**src/rtl/fetch_unit_if.sv**
```systemverilog
// Fetch-stage bus: instruction-memory port, decoded jump controls from `control`,
// and the instruction/PC presented back to it.
interface fetch_unit_if #(
    parameter int PC_W = 10
);
    logic            pc_reset;
    logic            pc_enable;
    logic            reljump_enable;
    logic            absjump_enable;
    logic            compare_enable;
    logic            compare_true;
    logic [7:0]      rel_offset;
    logic [PC_W-1:0] abs_target;
    logic [PC_W-1:0] imem_addr;
    logic [8:0]      imem_data;
    logic [8:0]      instruction;
    logic            instr_valid;
    logic [PC_W-1:0] pc;

    // The fetch unit drives the memory address and the instruction/PC outputs.
    modport master (
        input  pc_reset, pc_enable, reljump_enable, absjump_enable,
               compare_enable, compare_true, rel_offset, abs_target, imem_data,
        output imem_addr, instruction, instr_valid, pc
    );

    modport slave (
        output pc_reset, pc_enable, reljump_enable, absjump_enable,
               compare_enable, compare_true, rel_offset, abs_target, imem_data,
        input  imem_addr, instruction, instr_valid, pc
    );
endinterface

```
**src/rtl/fetch_unit.sv**
```systemverilog
// fetch_unit: PC register and IDLE/FILL/RUN fetch sequencer for a synchronous-read imem.
// Optional saturating retired-instruction counter when FETCH_RETIRE_CNT_EN is defined.
module fetch_unit #(
    parameter int              PC_W       = 10,
    parameter logic [PC_W-1:0] START_ADDR = '0
) (
    input  logic        clk,
    input  logic        reset,
`ifdef FETCH_RETIRE_CNT_EN
    output logic [31:0] retired_count,
`endif
    fetch_unit_if.master bus
);

    localparam logic [1:0] S_IDLE = 2'd0;
    localparam logic [1:0] S_FILL = 2'd1;
    localparam logic [1:0] S_RUN  = 2'd2;

    logic [1:0]             r_state;
    logic [1:0]             w_state_nxt;
    logic [PC_W-1:0]        r_pc;
    logic [PC_W-1:0]        w_next_pc;
    logic signed [PC_W-1:0] w_rel_sext;
    logic                   w_running;
    logic                   w_advance;
    logic                   w_rel_taken;

    function automatic logic [31:0] sat_inc32(input logic [31:0] v);
        return (&v) ? v : v + 32'd1;
    endfunction

    assign w_running   = (r_state == S_RUN);
    assign w_advance   = w_running & bus.pc_enable;
    assign w_rel_taken = bus.reljump_enable & (~bus.compare_enable | bus.compare_true);
    assign w_rel_sext  = PC_W'($signed(bus.rel_offset));

    // All sums wrap modulo 2^PC_W; absolute target has priority over relative.
    always_comb begin
        w_next_pc = r_pc + PC_W'(1);
        if (bus.absjump_enable) begin
            w_next_pc = bus.abs_target;
        end else if (w_rel_taken) begin
            w_next_pc = r_pc + w_rel_sext;
        end
    end

    // Addressing the successor while retiring keeps taken jumps bubble-free.
    assign bus.imem_addr   = w_advance ? w_next_pc : r_pc;
    assign bus.pc          = r_pc;
    assign bus.instr_valid = w_running;
    assign bus.instruction = w_running ? bus.imem_data : 9'd0;

    always_comb begin
        w_state_nxt = r_state;
        if (bus.pc_reset || !bus.pc_enable) begin
            w_state_nxt = S_IDLE;
        end else begin
            case (r_state)
                S_IDLE:  w_state_nxt = S_FILL;
                S_FILL:  w_state_nxt = S_RUN;
                S_RUN:   w_state_nxt = S_RUN;
                default: w_state_nxt = S_IDLE;
            endcase
        end
    end

    always_ff @(posedge clk or posedge reset) begin
        if (reset) begin
            r_state <= S_IDLE;
            r_pc    <= START_ADDR;
        end else begin
            r_state <= w_state_nxt;
            if (bus.pc_reset) begin
                r_pc <= START_ADDR;
            end else if (w_advance) begin
                r_pc <= w_next_pc;
            end
        end
    end

`ifdef FETCH_RETIRE_CNT_EN
    logic [31:0] r_retired;

    always_ff @(posedge clk or posedge reset) begin
        if (reset) begin
            r_retired <= 32'd0;
        end else if (bus.pc_reset) begin
            r_retired <= 32'd0;
        end else if (w_advance) begin
            r_retired <= sat_inc32(r_retired);
        end
    end

    assign retired_count = r_retired;
`endif

endmodule

```
**src/flat_wrapper.sv**
```systemverilog
// flat-port wrapper written by rule: the top's interface ports become plain ports
module fetch_unit_flat 
#(
    parameter int              PC_W       = 10,
    parameter logic [PC_W-1:0] START_ADDR = '0
)
  (clk, reset, bus_pc_reset, bus_pc_enable, bus_reljump_enable, bus_absjump_enable, bus_compare_enable, bus_compare_true, bus_rel_offset, bus_abs_target, bus_imem_data, bus_imem_addr, bus_instruction, bus_instr_valid, bus_pc);
  fetch_unit_if #(.PC_W(PC_W)) bus_i ();
  input  logic clk;
  input  logic reset;
  input wire logic [$bits(bus_i.pc_reset)-1:0] bus_pc_reset;
  input wire logic [$bits(bus_i.pc_enable)-1:0] bus_pc_enable;
  input wire logic [$bits(bus_i.reljump_enable)-1:0] bus_reljump_enable;
  input wire logic [$bits(bus_i.absjump_enable)-1:0] bus_absjump_enable;
  input wire logic [$bits(bus_i.compare_enable)-1:0] bus_compare_enable;
  input wire logic [$bits(bus_i.compare_true)-1:0] bus_compare_true;
  input wire logic [$bits(bus_i.rel_offset)-1:0] bus_rel_offset;
  input wire logic [$bits(bus_i.abs_target)-1:0] bus_abs_target;
  input wire logic [$bits(bus_i.imem_data)-1:0] bus_imem_data;
  output wire logic [$bits(bus_i.imem_addr)-1:0] bus_imem_addr;
  output wire logic [$bits(bus_i.instruction)-1:0] bus_instruction;
  output wire logic [$bits(bus_i.instr_valid)-1:0] bus_instr_valid;
  output wire logic [$bits(bus_i.pc)-1:0] bus_pc;
  assign bus_i.pc_reset = bus_pc_reset;
  assign bus_i.pc_enable = bus_pc_enable;
  assign bus_i.reljump_enable = bus_reljump_enable;
  assign bus_i.absjump_enable = bus_absjump_enable;
  assign bus_i.compare_enable = bus_compare_enable;
  assign bus_i.compare_true = bus_compare_true;
  assign bus_i.rel_offset = bus_rel_offset;
  assign bus_i.abs_target = bus_abs_target;
  assign bus_i.imem_data = bus_imem_data;
  assign bus_imem_addr = bus_i.imem_addr;
  assign bus_instruction = bus_i.instruction;
  assign bus_instr_valid = bus_i.instr_valid;
  assign bus_pc = bus_i.pc;
  fetch_unit #(.PC_W(PC_W), .START_ADDR(START_ADDR)) u_core (.clk(clk), .reset(reset), .bus(bus_i));
endmodule
```
**config.mk**
```make
export PLATFORM = asap7
export DESIGN_NAME = fetch_unit_flat
export DESIGN_NICKNAME = d
export VERILOG_FILES = /design/src/rtl/fetch_unit_if.sv /design/src/rtl/fetch_unit.sv /design/src/flat_wrapper.sv
export SDC_FILE = /design/constraint.sdc
export NUM_CORES = 1
export LEC_CHECK = 0
export BUFFER_PORTS_ARGS = -buffer_cell BUFx4_ASAP7_75t_R
export CAP_MARGIN = 20
export CORE_MARGIN = 1
export CORE_UTILIZATION = 39
export CORNER = TC
export CTS_CLUSTER_SIZE = 40
export DETAILED_ROUTE_END_ITERATION = 10
export PLACE_DENSITY_LB_ADDON = 0.15
export SETUP_SLACK_MARGIN = 40.0
export SYNTH_ARGS = -nofsm -noshare
export SYNTH_HDL_FRONTEND = slang
export SYNTH_SLANG_ARGS = --single-unit
```
**constraint.sdc**
```tcl
# times in ps, capacitances in fF
create_clock -name clk -period 647 [get_ports clk]
set_input_delay 97.05 -clock clk [delete_from_list [all_inputs] [get_ports clk]]
set_output_delay 97.05 -clock clk [all_outputs]
set_load 0.5 [all_outputs]
```
# Word level (Yosys, flattened, before mapping)
# Index checks and enable logic that the tools add are counted.
[op_classes]
bitwise_logic = 4
n_mux = 7
n_addsub = 2
reduce_logical = 4
n_eq_ne = 2
[op_table]
columns = ["cell", "count"]
rows = [
  ["$mux W10", 4],
  ["$add A10 B1 Y10 const B", 1],
  ["$add A10 B10 Y10", 1],
  ["$mux W9", 1],
  ["$pmux W2 S2", 1],
  ["$and A1 B1 Y1", 2],
  ["$eq A2 B1 Y1 const B", 1],
  ["$eq A2 B2 Y1 const B", 1],
  ["$logic_not A2 Y1", 1],
  ["$mux W2", 1],
  ["$reduce_or A2 Y1", 1],
  ["$logic_not A1 Y1", 1],
  ["$logic_or A1 B1 Y1", 1],
  ["$not A1 Y1", 1],
  ["$or A1 B1 Y1", 1],
]
[word_totals]
register_bits = 12
out_inout_bits = 30
elab_cells = 21
in_bits = 35

# Logic depth before layout (Yosys ltp)
# Gate-level depths: netlist of run 1.
[logic_depth]
ltp_word = 7
depth_mapped = 10
ltp_nobuf = 10

# Worst setup path before layout of run 1
# No wires, ideal clock.
[synth_path]
path_kind = "input-to-output"
start = "in bus_compare_enable"
end = "out bus_imem_addr[8]"
arrival_ps = 348.5
path_buffers = 0
path_stages = 10
slack_ps = 201.5
required_time_ps = 550.0
cell_sequence = "INVx2 OA211x2 INVx1 FAx1 OA21x2 OA22x2 AO32x1 AND2x2 OR5x1 AND3x2"
[synth_between]
elab_chain_len = 6
[synth_rtl]
columns = ["element", "line", "text"]
rows = [
  ["from (decl)", "flat_wrapper.sv:15", "input wire logic [$bits(bus_i.compare_enable)-1:0] bus_compare_enable;"],
  ["$not A1 Y1", "fetch_unit.sv:34", "assign w_rel_taken = bus.reljump_enable & (~bus.compare_enable | bus.compare_true);"],
  ["$or A1 B1 Y1", "fetch_unit.sv:34", ""],
  ["$and A1 B1 Y1", "fetch_unit.sv:34", ""],
  ["$mux W10", "fetch_unit.sv:42", "end else if (w_rel_taken) begin"],
  ["$mux W10", "fetch_unit.sv:40", "if (bus.absjump_enable) begin"],
  ["$mux W10", "fetch_unit.sv:48", "assign bus.imem_addr = w_advance ? w_next_pc : r_pc;"],
  ["to (decl)", "flat_wrapper.sv:20", "output wire logic [$bits(bus_i.imem_addr)-1:0] bus_imem_addr;"],
]
# No other way between the ends.

# Final worst setup path of run 1
# Same ends and word-level chain as after synthesis.

==> results of run 1 <==
-- kinds of logic (layout without fill, tap and decap cells) --
kind of cell,Yosys count,in the layout,synth area share
compound gates,54,54,0.301
other cells,1,12,0.00211
flops,12,12,0.219
buf+inv,29,88,0.0794
simple gates,62,62,0.277
xor+xnor,12,12,0.0928
fa+ha+maj,4,4,0.0288
-- area by class of cell --
class | count | area (um^2)
inverter | 20 | 0.919
tap | 52 | 1.52
timing repair buffer | 64 | 6.53
clock buffer | 4 | 0.394
multi-input combinational | 132 | 14.5
tie | 12 | 0.525
sequential | 12 | 4.55
fill | 308 | 21.9
-- critical path, cell delays in order --
cell and delay, ps:
BUFx4_ASAP7_75t_R 21, INVx2_ASAP7_75t_R 10, OA211x2_ASAP7_75t_R 33, INVx1_ASAP7_75t_R 16, FAx1_ASAP7_75t_R 27, OA21x2_ASAP7_75t_R 26
OA22x2_ASAP7_75t_R 28, AO32x1_ASAP7_75t_R 37, AND2x2_ASAP7_75t_R 25, OR5x1_ASAP7_75t_R 46, AND3x2_ASAP7_75t_R 21, BUFx4_ASAP7_75t_R 24
-- power groups by stage --
| stage | combinational, uW | sequential, uW | clock (uW) |
|---|---|---|---|
| finish | 22.5 | 13.7 | 18.2 |
| global route | 23.6 | 13.8 | 19.3 |
| CTS | 22.6 | 13.7 | 18.5 |
| detailed placement | 22.6 | 14.2 | 0 |
| global placement | 22.4 | 14.2 | 0 |
| floorplan | 14.3 | 13.8 | 0 |
-- flip-flops by register name, indices dropped and copies added (netlist names) --
name	count
u_core.bus.pc	10
u_core.r_state	2
-- worst paths after layout --
| kind | start | endpoint | slack, ps | cells past startpoint |
|---|---|---|---|---|
| worst max-delay path | bus_compare_enable | bus_imem_addr[8] | 139 | 12 |
| worst min register to register | u_core.bus.pc[6]$_DFF_PP0_ | u_core.bus.pc[6]$_DFF_PP0_ | 73 | 1 |
| worst max register to register | u_core.bus.pc[0]$_DFF_PP0_ | u_core.bus.pc[8]$_DFF_PP0_ | 325 | 9 |
| max in group asynchronous | reset | u_core.bus.pc[4]$_DFF_PP0_ | 540 | 2 |
| worst min-delay path | bus_pc_reset | u_core.bus.pc[6]$_DFF_PP0_ | 68 | 2 |
| min in group asynchronous | reset | u_core.r_state[1]$_DFF_PP0_ | 82 | 2 |
-- through the flow --
step | hold WS [ps] | setup slack (ps)
final | 67.7 | 139
after floorplan | 69.7 | 201
after CTS | 67.0 | 140
after detailed placement | 74.5 | 141
after global routing | 65.8 | 130
after global placement | 74.9 | 142
-- cell usage in the layout, fill, tap and decap left out, types with 3 or more instances in the layout --
master,n
AO21x1_ASAP7_75t_R,11
AO32x1_ASAP7_75t_R,6
NOR2x1_ASAP7_75t_R,6
XOR2x2_ASAP7_75t_R,5
NAND2x1_ASAP7_75t_R,8
AND2x2_ASAP7_75t_R,15
INVx1_ASAP7_75t_R,17
OA21x2_ASAP7_75t_R,10
TIEHIx1_ASAP7_75t_R,12
DFFASRHQNx1_ASAP7_75t_R,12
BUFx2_ASAP7_75t_R,3
MAJx2_ASAP7_75t_R,3
AOI21x1_ASAP7_75t_R,9
INVx2_ASAP7_75t_R,3
OAI22x1_ASAP7_75t_R,4
OA211x2_ASAP7_75t_R,8
XNOR2x2_ASAP7_75t_R,7
AND3x1_ASAP7_75t_R,18
BUFx4_ASAP7_75t_R,64
OR2x2_ASAP7_75t_R,4
-- layer usage --
layer	GRT usage	wire length, um
M7	0	0
M3	0.143	243
M5	0.0348	35
M6	0	0
M4	0.0239	37
M2	0.153	183
==> results by group, run 1 <==
Run status
  • Run status: complete, no violations

Synth
  • Post-synthesis area per instance: 0.119 um^2
  • Gate count after technology mapping: 174
  • Yosys synthesis warning count: 1
  • Ys async rst share: 1.00
  • Yosys cell types: 33
  • Largest area contributor in the synthesized netlist: DFFASRHQNx1_ASAP7_75t_R
  • Cell with the most instances after synthesis: AND3x1_ASAP7_75t_R
  • Top-area cell type share of the netlist area: 0.219
  • Cell types with the highest counts after synthesis: AND3x1_ASAP7_75t_R (18), INVx1_ASAP7_75t_R (17), AND2x2_ASAP7_75t_R (15)
  • Synth top area cells: DFFASRHQNx1_ASAP7_75t_R (22%), AND3x1_ASAP7_75t_R (7.6%), AND2x2_ASAP7_75t_R (6.3%)
  • Area of the mapped netlist: about 21 um^2
  • Sequential fraction of the synthesis area: 0.219
  • Post-synth top flop: DFFASRHQNx1_ASAP7_75t_R
  • Total of flip-flops plus latches after synthesis: 12

Floorplan
  • Starting Density: 0.408
  • Die H: 9.29 um
  • Row count: 26
  • Total Die Area: 86.4 um^2
  • X dimension of the die: 9.29 um
  • Placeable core region: 50.8 um^2
  • Top-Level Pins: 65

Timing
  • Worst slew margin relative to its limit: 0.633
  • Number of hold-slack violations in the final timing report: 0
  • Actual slew at the worst max-slew pin: 118 ps
  • Post-layout minimum cycle time: roughly 500 ps
  • Final worst path period share: 0.785
  • Pins Over Slew Limit: 0
  • Setup Skew: 2.87 ps
  • Setup repair after global routing missed its margin: false
  • Number of failing setup endpoints in the final timing report: 0
  • Sum of negative setup slack: 0 ps
  • Maximum clock rate: 1970 MHz

Clock network
  • CTS clock-pin slew for the worst setup and hold paths: 26 ps
  • Hold buffer count at CTS: 0
  • Max Buffers Root-to-Sink: 2
  • Setup Fix Bufs, Post-CTS: 0
  • TritonCTS clock tree: done
  • Root buf cell: BUFx2_ASAP7_75t_R
  • Total clock buffers created by CTS: 3
  • Clock latency reported for the late side of the worst-skew pair: around 42 ps
  • Resized cells post-CTS: 0
  • # clock sinks: 12
  • H-tree Lvls: 1

Pwr
  • Tot Pwr: 54.4 uW
  • Reg power frac: 0.253
  • Relative contribution of the clock network to total power: 0.334
  • Power per cell area: 1880 nW/um^2
  • Share of power burned in combinational logic: 0.414
  • Leakage dissipation: 0.0287 uW
  • Max rail drop VDD: 510 uV
  • Design internal power: between 30 and 40 uW
  • Switching Fraction: 0.348
  • Psw: 18.9 uW

Cells and area
  • Number of nets in the final layout: 281
  • Post-route cell area: 28.9 um^2
  • Share of cells above drive strength 1: 0.529
  • Post-Layout Cell Count: 296
  • Count of inserted antenna diode cells: 0
  • Layout overhead on the synthesized area: 39.5%
  • Final core utilization: 0.570

GRT
  • First-pass GRT wire length: just over 800 um
  • Maximum number of pins on one net before global-route repair: 16
  • Tot GR Track Use: 0.0728
  • Via count of the first global-routing pass: 1823
  • Grt ovf: 0

Worst setup path
  • Crit path launch type: primary input
  • Max Fanout on Critical Path: 4
  • Data required time of the worst path: around 550 ps
  • Critical Path Sink Type: output port
  • Category of the most critical setup path: in -> out
  • Arrival time of the worst setup path: a little over 400 ps

Place
  • Cell total after placement: 292
  • PortBufs: 64
  • Placed cell area: 28.5 um^2
  • Routability-driven placement congestion ratio: 0.564
  • HPWL after DPL: 406 um

Detailed routing
  • Total routed wirelength: 500 um
  • Number of design rule violations left after detail routing: 0
  • Initial detailed-routing violation count: 27
  • Vias/cell: 6.28
  • DRT Pass-1 Iters: 3
  • Routed wire length per instance: 1.69 um
  • Detailed-route via count: roughly 1900
  • Remaining number of nets flagged by the antenna check after routing: 0

Min path
  • Class of the most critical hold timing path: in -> reg

Run
  • Maximum Capacitance Violations: 0
Note: power is estimated with default switching activity, not from simulation.
==> run 2: changes to the inputs <==
clock period = 430 ps   (was 647 ps; I/O delays follow)
==> run 2 against run 1 <==
Against the previous run: sequential share of layout area down 1.5 points; via count up 8.0%; count of clock-buffer cells in the layout unchanged; utilization up 6.0 points; clock power up 51%; wire length up 4.0%.
==> results by group, run 2 (synthesized netlist as in run 1, its figures left out) <==
Place
  • PortBufs: 64 (unchanged)
  • Placed cell area: 29.8 um^2 (was 28.5 um^2)
  • Cell total after placement: 306 (was 292)
  • Routability-driven placement congestion ratio: 0.575 (was 0.564)
  • HPWL after DPL: 407 um (was 406 um)

Clock network
  • Clock latency reported for the late side of the worst-skew pair: 44 ps (was 42 ps)
  • Max Buffers Root-to-Sink: 2 (unchanged)
  • TritonCTS clock tree: done (unchanged)
  • H-tree Lvls: 1 (unchanged)
  • Root buf cell: BUFx2_ASAP7_75t_R (unchanged)
  • Total clock buffers created by CTS: 3 (unchanged)
  • # clock sinks: 12 (unchanged)
  • CTS clock-pin slew for the worst setup and hold paths: 28 ps (was 26 ps)

Cells and area
  • Number of nets in the final layout: 311 (was 281)
  • Most common cell after layout, fill and taps aside: BUFx4_ASAP7_75t_R (unchanged)
  • Number of flip-flops in the largest register: 10 (unchanged)
  • Post-Layout Cell Count: 326 (was 296)
  • Count of inserted antenna diode cells: 0 (unchanged)
  • Layout overhead on the synthesized area: 54.2% (was 39.5%)
  • Most frequent cells in the layout: BUFx4_ASAP7_75t_R (55), BUFx3_ASAP7_75t_R (29), AND3x1_ASAP7_75t_R (17), INVx1_ASAP7_75t_R (16), AND2x2_ASAP7_75t_R (14) (was BUFx4_ASAP7_75t_R (64), AND3x1_ASAP7_75t_R (18), INVx1_ASAP7_75t_R (17), AND2x2_ASAP7_75t_R (15))
  • Share of cells above drive strength 1: 0.591 (was 0.529)
  • # fillers: 315 (was 308)
  • Post-route cell area: 32.0 um^2 (was 28.9 um^2)

Floorplan
  • Top-Level Pins: 65 (unchanged)
  • Starting Density: 0.408 (unchanged)
  • Total Die Area: 86.4 um^2 (unchanged)
  • Die H: 9.29 um (unchanged)
  • X dimension of the die: 9.29 um (unchanged)
  • Placeable core region: 50.8 um^2 (unchanged)
  • Row count: 26 (unchanged)

Worst setup path
  • Launch instance of the worst register-to-register path: u_core.bus.pc[0]$_DFF_PP0_ (unchanged)
  • Critical Path Sink Type: output port (unchanged)
  • Data required time of the worst path: 366 ps (was 550 ps)
  • Top Family by Delay on Critical Path: compound AO/OA/AOI/OAI gates (unchanged)
  • Worst R2R Setup Slack: 100 ps (was 325 ps)
  • Critical path buffer and inverter count: 3 (was 4)
  • Arrival time of the worst setup path: 354 ps (was 411 ps)
  • Number of cells traversed by the worst register-to-register path: 12 (was 9)
  • FF-to-FF End: u_core.bus.pc[4]$_DFF_PP0_ (was u_core.bus.pc[8]$_DFF_PP0_)
  • Biggest cell delay along the critical path: 45 ps (was 46 ps)
  • Termination of the worst setup path: bus_imem_addr[8] (unchanged)
  • Series of cell instances along the critical path: BUFx4 -> OA211x2 -> INVx2 -> FAx1 -> OA21x2 -> OA22x2 -> AO32x1 -> AND2x2 -> OR5x1 -> AND3x2 -> BUFx6f (was BUFx4 -> INVx2 -> OA211x2 -> INVx1 -> FAx1 -> OA21x2 -> OA22x2 -> AO32x1 -> AND2x2 -> OR5x1 -> AND3x2 -> BUFx4)
  • Max Fanout on Critical Path: 2 (was 4)
  • Cell with the largest stage delay on the worst path: OR5x1_ASAP7_75t_R (unchanged)
  • Cell count along the critical path: 11 (was 12)
  • CP startpoint: bus_rel_offset[1] (was bus_compare_enable)
  • Category of the most critical setup path: in -> out (unchanged)
  • Crit path launch type: primary input (unchanged)

GRT
  • First-pass GRT wire length: 814 um (was 820 um)
  • Tot GR Track Use: 0.0725 (was 0.0728)
  • Grt ovf: 0 (unchanged)
  • Via count of the first global-routing pass: 1910 (was 1823)
  • Maximum number of pins on one net before global-route repair: 16 (unchanged)

Detailed routing
  • Total routed wirelength: 520 um (was 500 um)
  • Remaining number of nets flagged by the antenna check after routing: 0 (unchanged)
  • DRT Pass-1 Iters: 2 (was 3)
  • Vias/cell: 6.16 (was 6.28)
  • Detailed-route via count: 2008 (was 1860)
  • Initial detailed-routing violation count: 21 (was 27)
  • Routed wire length per instance: 1.60 um (was 1.69 um)
  • Number of design rule violations left after detail routing: 0 (unchanged)

Run status
  • Run status: complete, no violations (unchanged)

Timing
  • Worst slew margin relative to its limit: 0.654 (was 0.633)
  • Sum of negative setup slack: 0 ps (unchanged)
  • Actual slew at the worst max-slew pin: 111 ps (was 118 ps)
  • Maximum clock rate: 2390 MHz
  • Pins Over Slew Limit: 0 (unchanged)
  • Number of failing setup endpoints in the final timing report: 0 (unchanged)
  • Final worst path period share: 0.974
  • Setup Skew: 4.97 ps (was 2.87 ps)
  • Number of hold-slack violations in the final timing report: 0 (unchanged)
  • Setup repair after global routing missed its margin: true (was false)
  • Post-layout minimum cycle time: 419 ps

Pwr
  • Leakage dissipation: 0.0347 uW (was 0.0287 uW)
  • Tot Pwr: 86.7 uW (was 54.4 uW)
  • Max rail drop VDD: 973 uV (was 510 uV)
  • Power per cell area: 2710 nW/um^2 (was 1880 nW/um^2)

Run
  • Maximum Capacitance Violations: 0 (unchanged)

Min path
  • Class of the most critical hold timing path: in -> reg (unchanged)
## run 2: cell count changes in the layout (fill, tap and decap cells not counted), moves of 4 or more
| cell | before | now |
|---|---|---|
| BUFx6f_ASAP7_75t_R | 0 | 4 |
| BUFx3_ASAP7_75t_R | 0 | 29 |
| BUFx4f_ASAP7_75t_R | 0 | 6 |
| BUFx4_ASAP7_75t_R | 64 | 55 |
## run 2: layer usage
metal  share of wire  wire (um)  track usage  vias up
M1                 -          -            -      800
M2              0.37        191        0.151     1045
M3              0.48        247        0.140      115
M4             0.083         43       0.0305       48
M5             0.073         38       0.0338        0
M6                 0          0            0        0
M7                 0          0            0        -
## run 2: where the power goes
part	switching (uW)	total [uW]	leakage [uW]	internal, uW
Combinational	16.5	39.2	0.0325	22.6
Sequential	0.684	20.1	0.00171	19.4
Clock	12.5	27.4	0.000443	14.9
## run 2: repair_timing
| item | in CTS | in global routing |
|---|---|---|
| gates resized for setup | 8 | 9 |
| setup buffers | 5 | 10 |
| pin swaps | 16 | 14 |
| gates cloned | 0 | 1 |
| setup endpoints to repair | 6 | 8 |
| hold buffers | 0 | 0 |
## run 2: area by class of cell
cell class,count,area (um^2),share of cell area
inverters,20,0.933,0.0292
multi-input cells,132,14.6,0.458
tie cells,12,0.525,0.0164
flip-flops and latches,12,4.55,0.142
repair buffers,94,9.43,0.295
well taps,52,1.52,0.0474
clock buffers,4,0.394,0.0123
## run 2: worst min path at each step
stage / startpoint / to / slack (ps) / depth (start not counted)
after global placement: u_core.bus.pc[6]$_DFF_PP0_ / u_core.bus.pc[6]$_DFF_PP0_ / 74 / 1
after CTS: bus_pc_reset / u_core.bus.pc[6]$_DFF_PP0_ / 34 / 2
after floorplan: bus_pc_reset / u_core.bus.pc[4]$_DFF_PP0_ / 60 / 1
after global routing: bus_pc_reset / u_core.bus.pc[6]$_DFF_PP0_ / 31 / 2
after detailed placement: u_core.bus.pc[6]$_DFF_PP0_ / u_core.bus.pc[6]$_DFF_PP0_ / 75 / 1
final: bus_pc_reset / u_core.bus.pc[6]$_DFF_PP0_ / 33 / 2
## run 2: through the flow
stage | hold WS [ps] | utilization | setup slack, ps
after detailed placement | 74.6 | 0.587 | -3.97
after floorplan | 60.0 | - | 49.6
final | 33.1 | 0.630 | 11.2
after global routing | 31.0 | 0.630 | -2.31
after global placement | 74.0 | 0.587 | -2.70
after CTS | 33.7 | 0.608 | 2.40
==> run 3: changes to the inputs <==
CAP_MARGIN = 10   (was 20)
CORE_UTILIZATION = 35   (was 39)
CTS_CLUSTER_SIZE = unset   (was 40)
==> run 3 against run 2 <==
Against the previous run: sequential share of layout area increased by 0.38 points; wire length increased by 0.38%; power decreased by 1.6%; die area increased by 8.9%; combinational power decreased by 4%; hold slack improved by 0.99 ps; count of clock-buffer cells in the layout unchanged; global-route usage decreased by 0.47 points; first-iteration DRC count increased by 76%; critical path type is now reg -> out.
==> results by group, run 3 (synthesized netlist as in run 1, its figures left out) <==
Run status
  • Run status: complete, no violations (unchanged)

Worst setup path
  • Biggest cell delay along the critical path: 71 ps (was 45 ps)
  • Arrival time of the worst setup path: 365 ps (was 354 ps)
  • Cell with the most instances on the worst path: AO32x1_ASAP7_75t_R
  • Critical path buffer and inverter count: 2 (was 3)
  • Cell with the largest stage delay on the worst path: DFFASRHQNx1_ASAP7_75t_R (was OR5x1_ASAP7_75t_R)
  • Max Fanout on Critical Path: 4 (was 2)
  • Category of the most critical setup path: reg -> out (was in -> out)
  • Critical Path Sink Type: output port (unchanged)
  • Data required time of the worst path: 366 ps (about the same)
  • Crit path launch type: flop (was primary input)
  • Series of cell instances along the critical path: INVx2 -> AND3x1 -> MAJx2 -> AO32x1 -> AO32x1 -> AO21x1 -> OR4x1 -> AND3x2 -> BUFx6f (was BUFx4 -> OA211x2 -> INVx2 -> FAx1 -> OA21x2 -> OA22x2 -> AO32x1 -> AND2x2 -> OR5x1 -> AND3x2 -> BUFx6f)
  • Top Family by Delay on Critical Path: compound AO/OA/AOI/OAI gates (unchanged)

Timing
  • Maximum clock rate: 2330 MHz (was 2390 MHz)
  • Actual slew at the worst max-slew pin: 120 ps (was 111 ps)
  • Worst slew margin relative to its limit: 0.626 (was 0.654)
  • Final worst path period share: 0.998 (was 0.974)
  • Setup repair after global routing missed its margin: true (unchanged)
  • Setup Skew: 2.25 ps (was 4.97 ps)
  • Number of hold-slack violations in the final timing report: 0 (unchanged)
  • Post-layout minimum cycle time: 429 ps (was 419 ps)
  • Number of failing setup endpoints in the final timing report: 0 (unchanged)
  • Pins Over Slew Limit: 0 (unchanged)

Clock network
  • H-tree Lvls: 1 (unchanged)
  • Max Buffers Root-to-Sink: 2 (unchanged)
  • Root buf cell: BUFx2_ASAP7_75t_R (unchanged)
  • CTS clock-pin slew for the worst setup and hold paths: 27 ps (was 28 ps)
  • Clock latency reported for the late side of the worst-skew pair: 42 ps (was 44 ps)
  • # clock sinks: 12 (unchanged)
  • TritonCTS clock tree: done (unchanged)
  • Total clock buffers created by CTS: 3 (unchanged)

Cells and area
  • Share of cells above drive strength 1: 0.567 (was 0.591)
  • Final core utilization: 0.537 (was 0.630)
  • Post-Layout Cell Count: 319 (was 326)
  • Count of inserted antenna diode cells: 0 (unchanged)
  • Number of nets in the final layout: 300 (was 311)
  • Post-route cell area: 31.2 um^2 (was 32.0 um^2)
  • Footprint of the multi-input gates: 14.6 um^2 (about the same)
  • Number of flip-flops in the largest register: 10 (unchanged)
  • Layout overhead on the synthesized area: 50.2% (was 54.2%)
  • # fillers: 344 (was 315)
  • Area taken by flip-flops and latches: 4.55 um^2 (unchanged)
  • Most common cell after layout, fill and taps aside: BUFx4_ASAP7_75t_R (unchanged)
  • Most frequent cells in the layout: BUFx4_ASAP7_75t_R (56), AND3x1_ASAP7_75t_R (18), INVx1_ASAP7_75t_R (17), BUFx3_ASAP7_75t_R (17), AND2x2_ASAP7_75t_R (14) (was BUFx4_ASAP7_75t_R (55), BUFx3_ASAP7_75t_R (29), AND3x1_ASAP7_75t_R (17), INVx1_ASAP7_75t_R (16), AND2x2_ASAP7_75t_R (14))

Pwr
  • Leakage dissipation: 0.0331 uW (was 0.0347 uW)
  • Power per cell area: 2740 nW/um^2 (was 2710 nW/um^2)
  • Max rail drop VDD: 1180 uV (was 973 uV)

Floorplan
  • Row count: 28 (was 26)
  • Total Die Area: 94.1 um^2 (was 86.4 um^2)
  • X dimension of the die: 9.70 um (was 9.29 um)
  • Die H: 9.70 um (was 9.29 um)
  • Top-Level Pins: 65 (unchanged)
  • Starting Density: 0.358 (was 0.408)
  • Placeable core region: 58.0 um^2 (was 50.8 um^2)

Detailed routing
  • Vias/cell: 6.14 (was 6.16)
  • Initial detailed-routing violation count: 37 (was 21)
  • DRT Pass-1 Iters: 3 (was 2)
  • Total routed wirelength: 522 um (was 520 um)
  • Detail Route M4 WL: 47 um (was 43 um)
  • M3 WL: 243 um (was 247 um)
  • Remaining number of nets flagged by the antenna check after routing: 0 (unchanged)
  • Routed wire length per instance: 1.64 um (was 1.60 um)
  • Detailed-route via count: 1959 (was 2008)
  • Number of design rule violations left after detail routing: 0 (unchanged)
  • Length of routed wiring on M2: 202 um (was 191 um)

GRT
  • First-pass GRT wire length: 844 um (was 814 um)
  • Via count of the first global-routing pass: 1897 (was 1910)
  • Maximum number of pins on one net before global-route repair: 16 (unchanged)
  • Tot GR Track Use: 0.0678 (was 0.0725)
  • Grt ovf: 0 (unchanged)

Place
  • Placed cell area: 29.9 um^2 (was 29.8 um^2)
  • PortBufs: 64 (unchanged)
  • Routability-driven placement congestion ratio: 0.510 (was 0.575)
  • Cell total after placement: 310 (was 306)
  • HPWL after DPL: 418 um (was 407 um)

Run
  • Maximum Capacitance Violations: 0 (unchanged)

Min path
  • Class of the most critical hold timing path: in -> reg (unchanged)
## run 3: changes by cell type in the layout (fill, tap and decap cells not counted), sizes merged
cell  previous run  this run
BUF             98        87
## run 3: final cells by class
| type | count | area share |
|---|---|---|
| multi-input combinational | 132 | 0.469 |
| timing repair buffer | 83 | 0.273 |
| sequential | 12 | 0.146 |
| tap | 56 | 0.0524 |
| inverter | 20 | 0.0295 |
| tie | 12 | 0.0168 |
| clock buffer | 4 | 0.0126 |
## run 3: path summary, 6_finish.rpt
| check | from | to | slack, ps | depth (start not counted) |
|---|---|---|---|---|
| max | u_core.bus.pc[0]$_DFF_PP0_ | bus_imem_addr[7] | 0.9 | 9 |
| min | bus_pc_reset | u_core.bus.pc[6]$_DFF_PP0_ | 34 | 2 |
| max reg2reg | u_core.bus.pc[0]$_DFF_PP0_ | u_core.bus.pc[6]$_DFF_PP0_ | 96 | 11 |
| min reg2reg | u_core.r_state[1]$_DFF_PP0_ | u_core.r_state[0]$_DFF_PP0_ | 72 | 1 |
| max in group asynchronous | reset | u_core.bus.pc[4]$_DFF_PP0_ | 353 | 2 |
| min in group asynchronous | reset | u_core.bus.pc[0]$_DFF_PP0_ | 53 | 2 |
## run 3: routing by layer
metal,GRT usage,part of all wire,vias up
M3,0.132,0.47,112
M7,0,0,-
M2,0.141,0.39,1026
M4,0.0329,0.090,43
M1,-,-,778
M5,0.0242,0.054,0
M6,0,0,0
## run 3: through the flow
step | setup slack [ps] | hold WS, ps | total power, uW | setup TNS, ps
floorplan | 49.6 | 60.0 | 42.2 | 0
global placement | -1.19 | 72.2 | 57.5 | -1.19
detailed placement | -3.14 | 73.2 | 57.4 | -3.14
CTS | -11.3 | 33.6 | 85.2 | -18.6
global route | -10.7 | 32.3 | 88.2 | -29.2
finish | 0.894 | 34.1 | 85.3 | 0
## run 3: what timing repair did
item                                    in CTS  in global routing
setup buffers                                2                  3
gates resized for setup                     12                  2
pin swaps                                   20                 12
endpoints found under the setup margin       7                  8
hold buffers                                 0                  0
## run 3: power by group
part / leakage, uW / switching (uW) / internal (uW) / total (uW)
clock: 0.000443 / 12.8 / 14.9 / 27.7
sequential: 0.00171 / 0.710 / 19.4 / 20.1
combinational: 0.0309 / 16.2 / 21.2 / 37.5
total: 0.0331 / 29.8 / 55.5 / 85.3
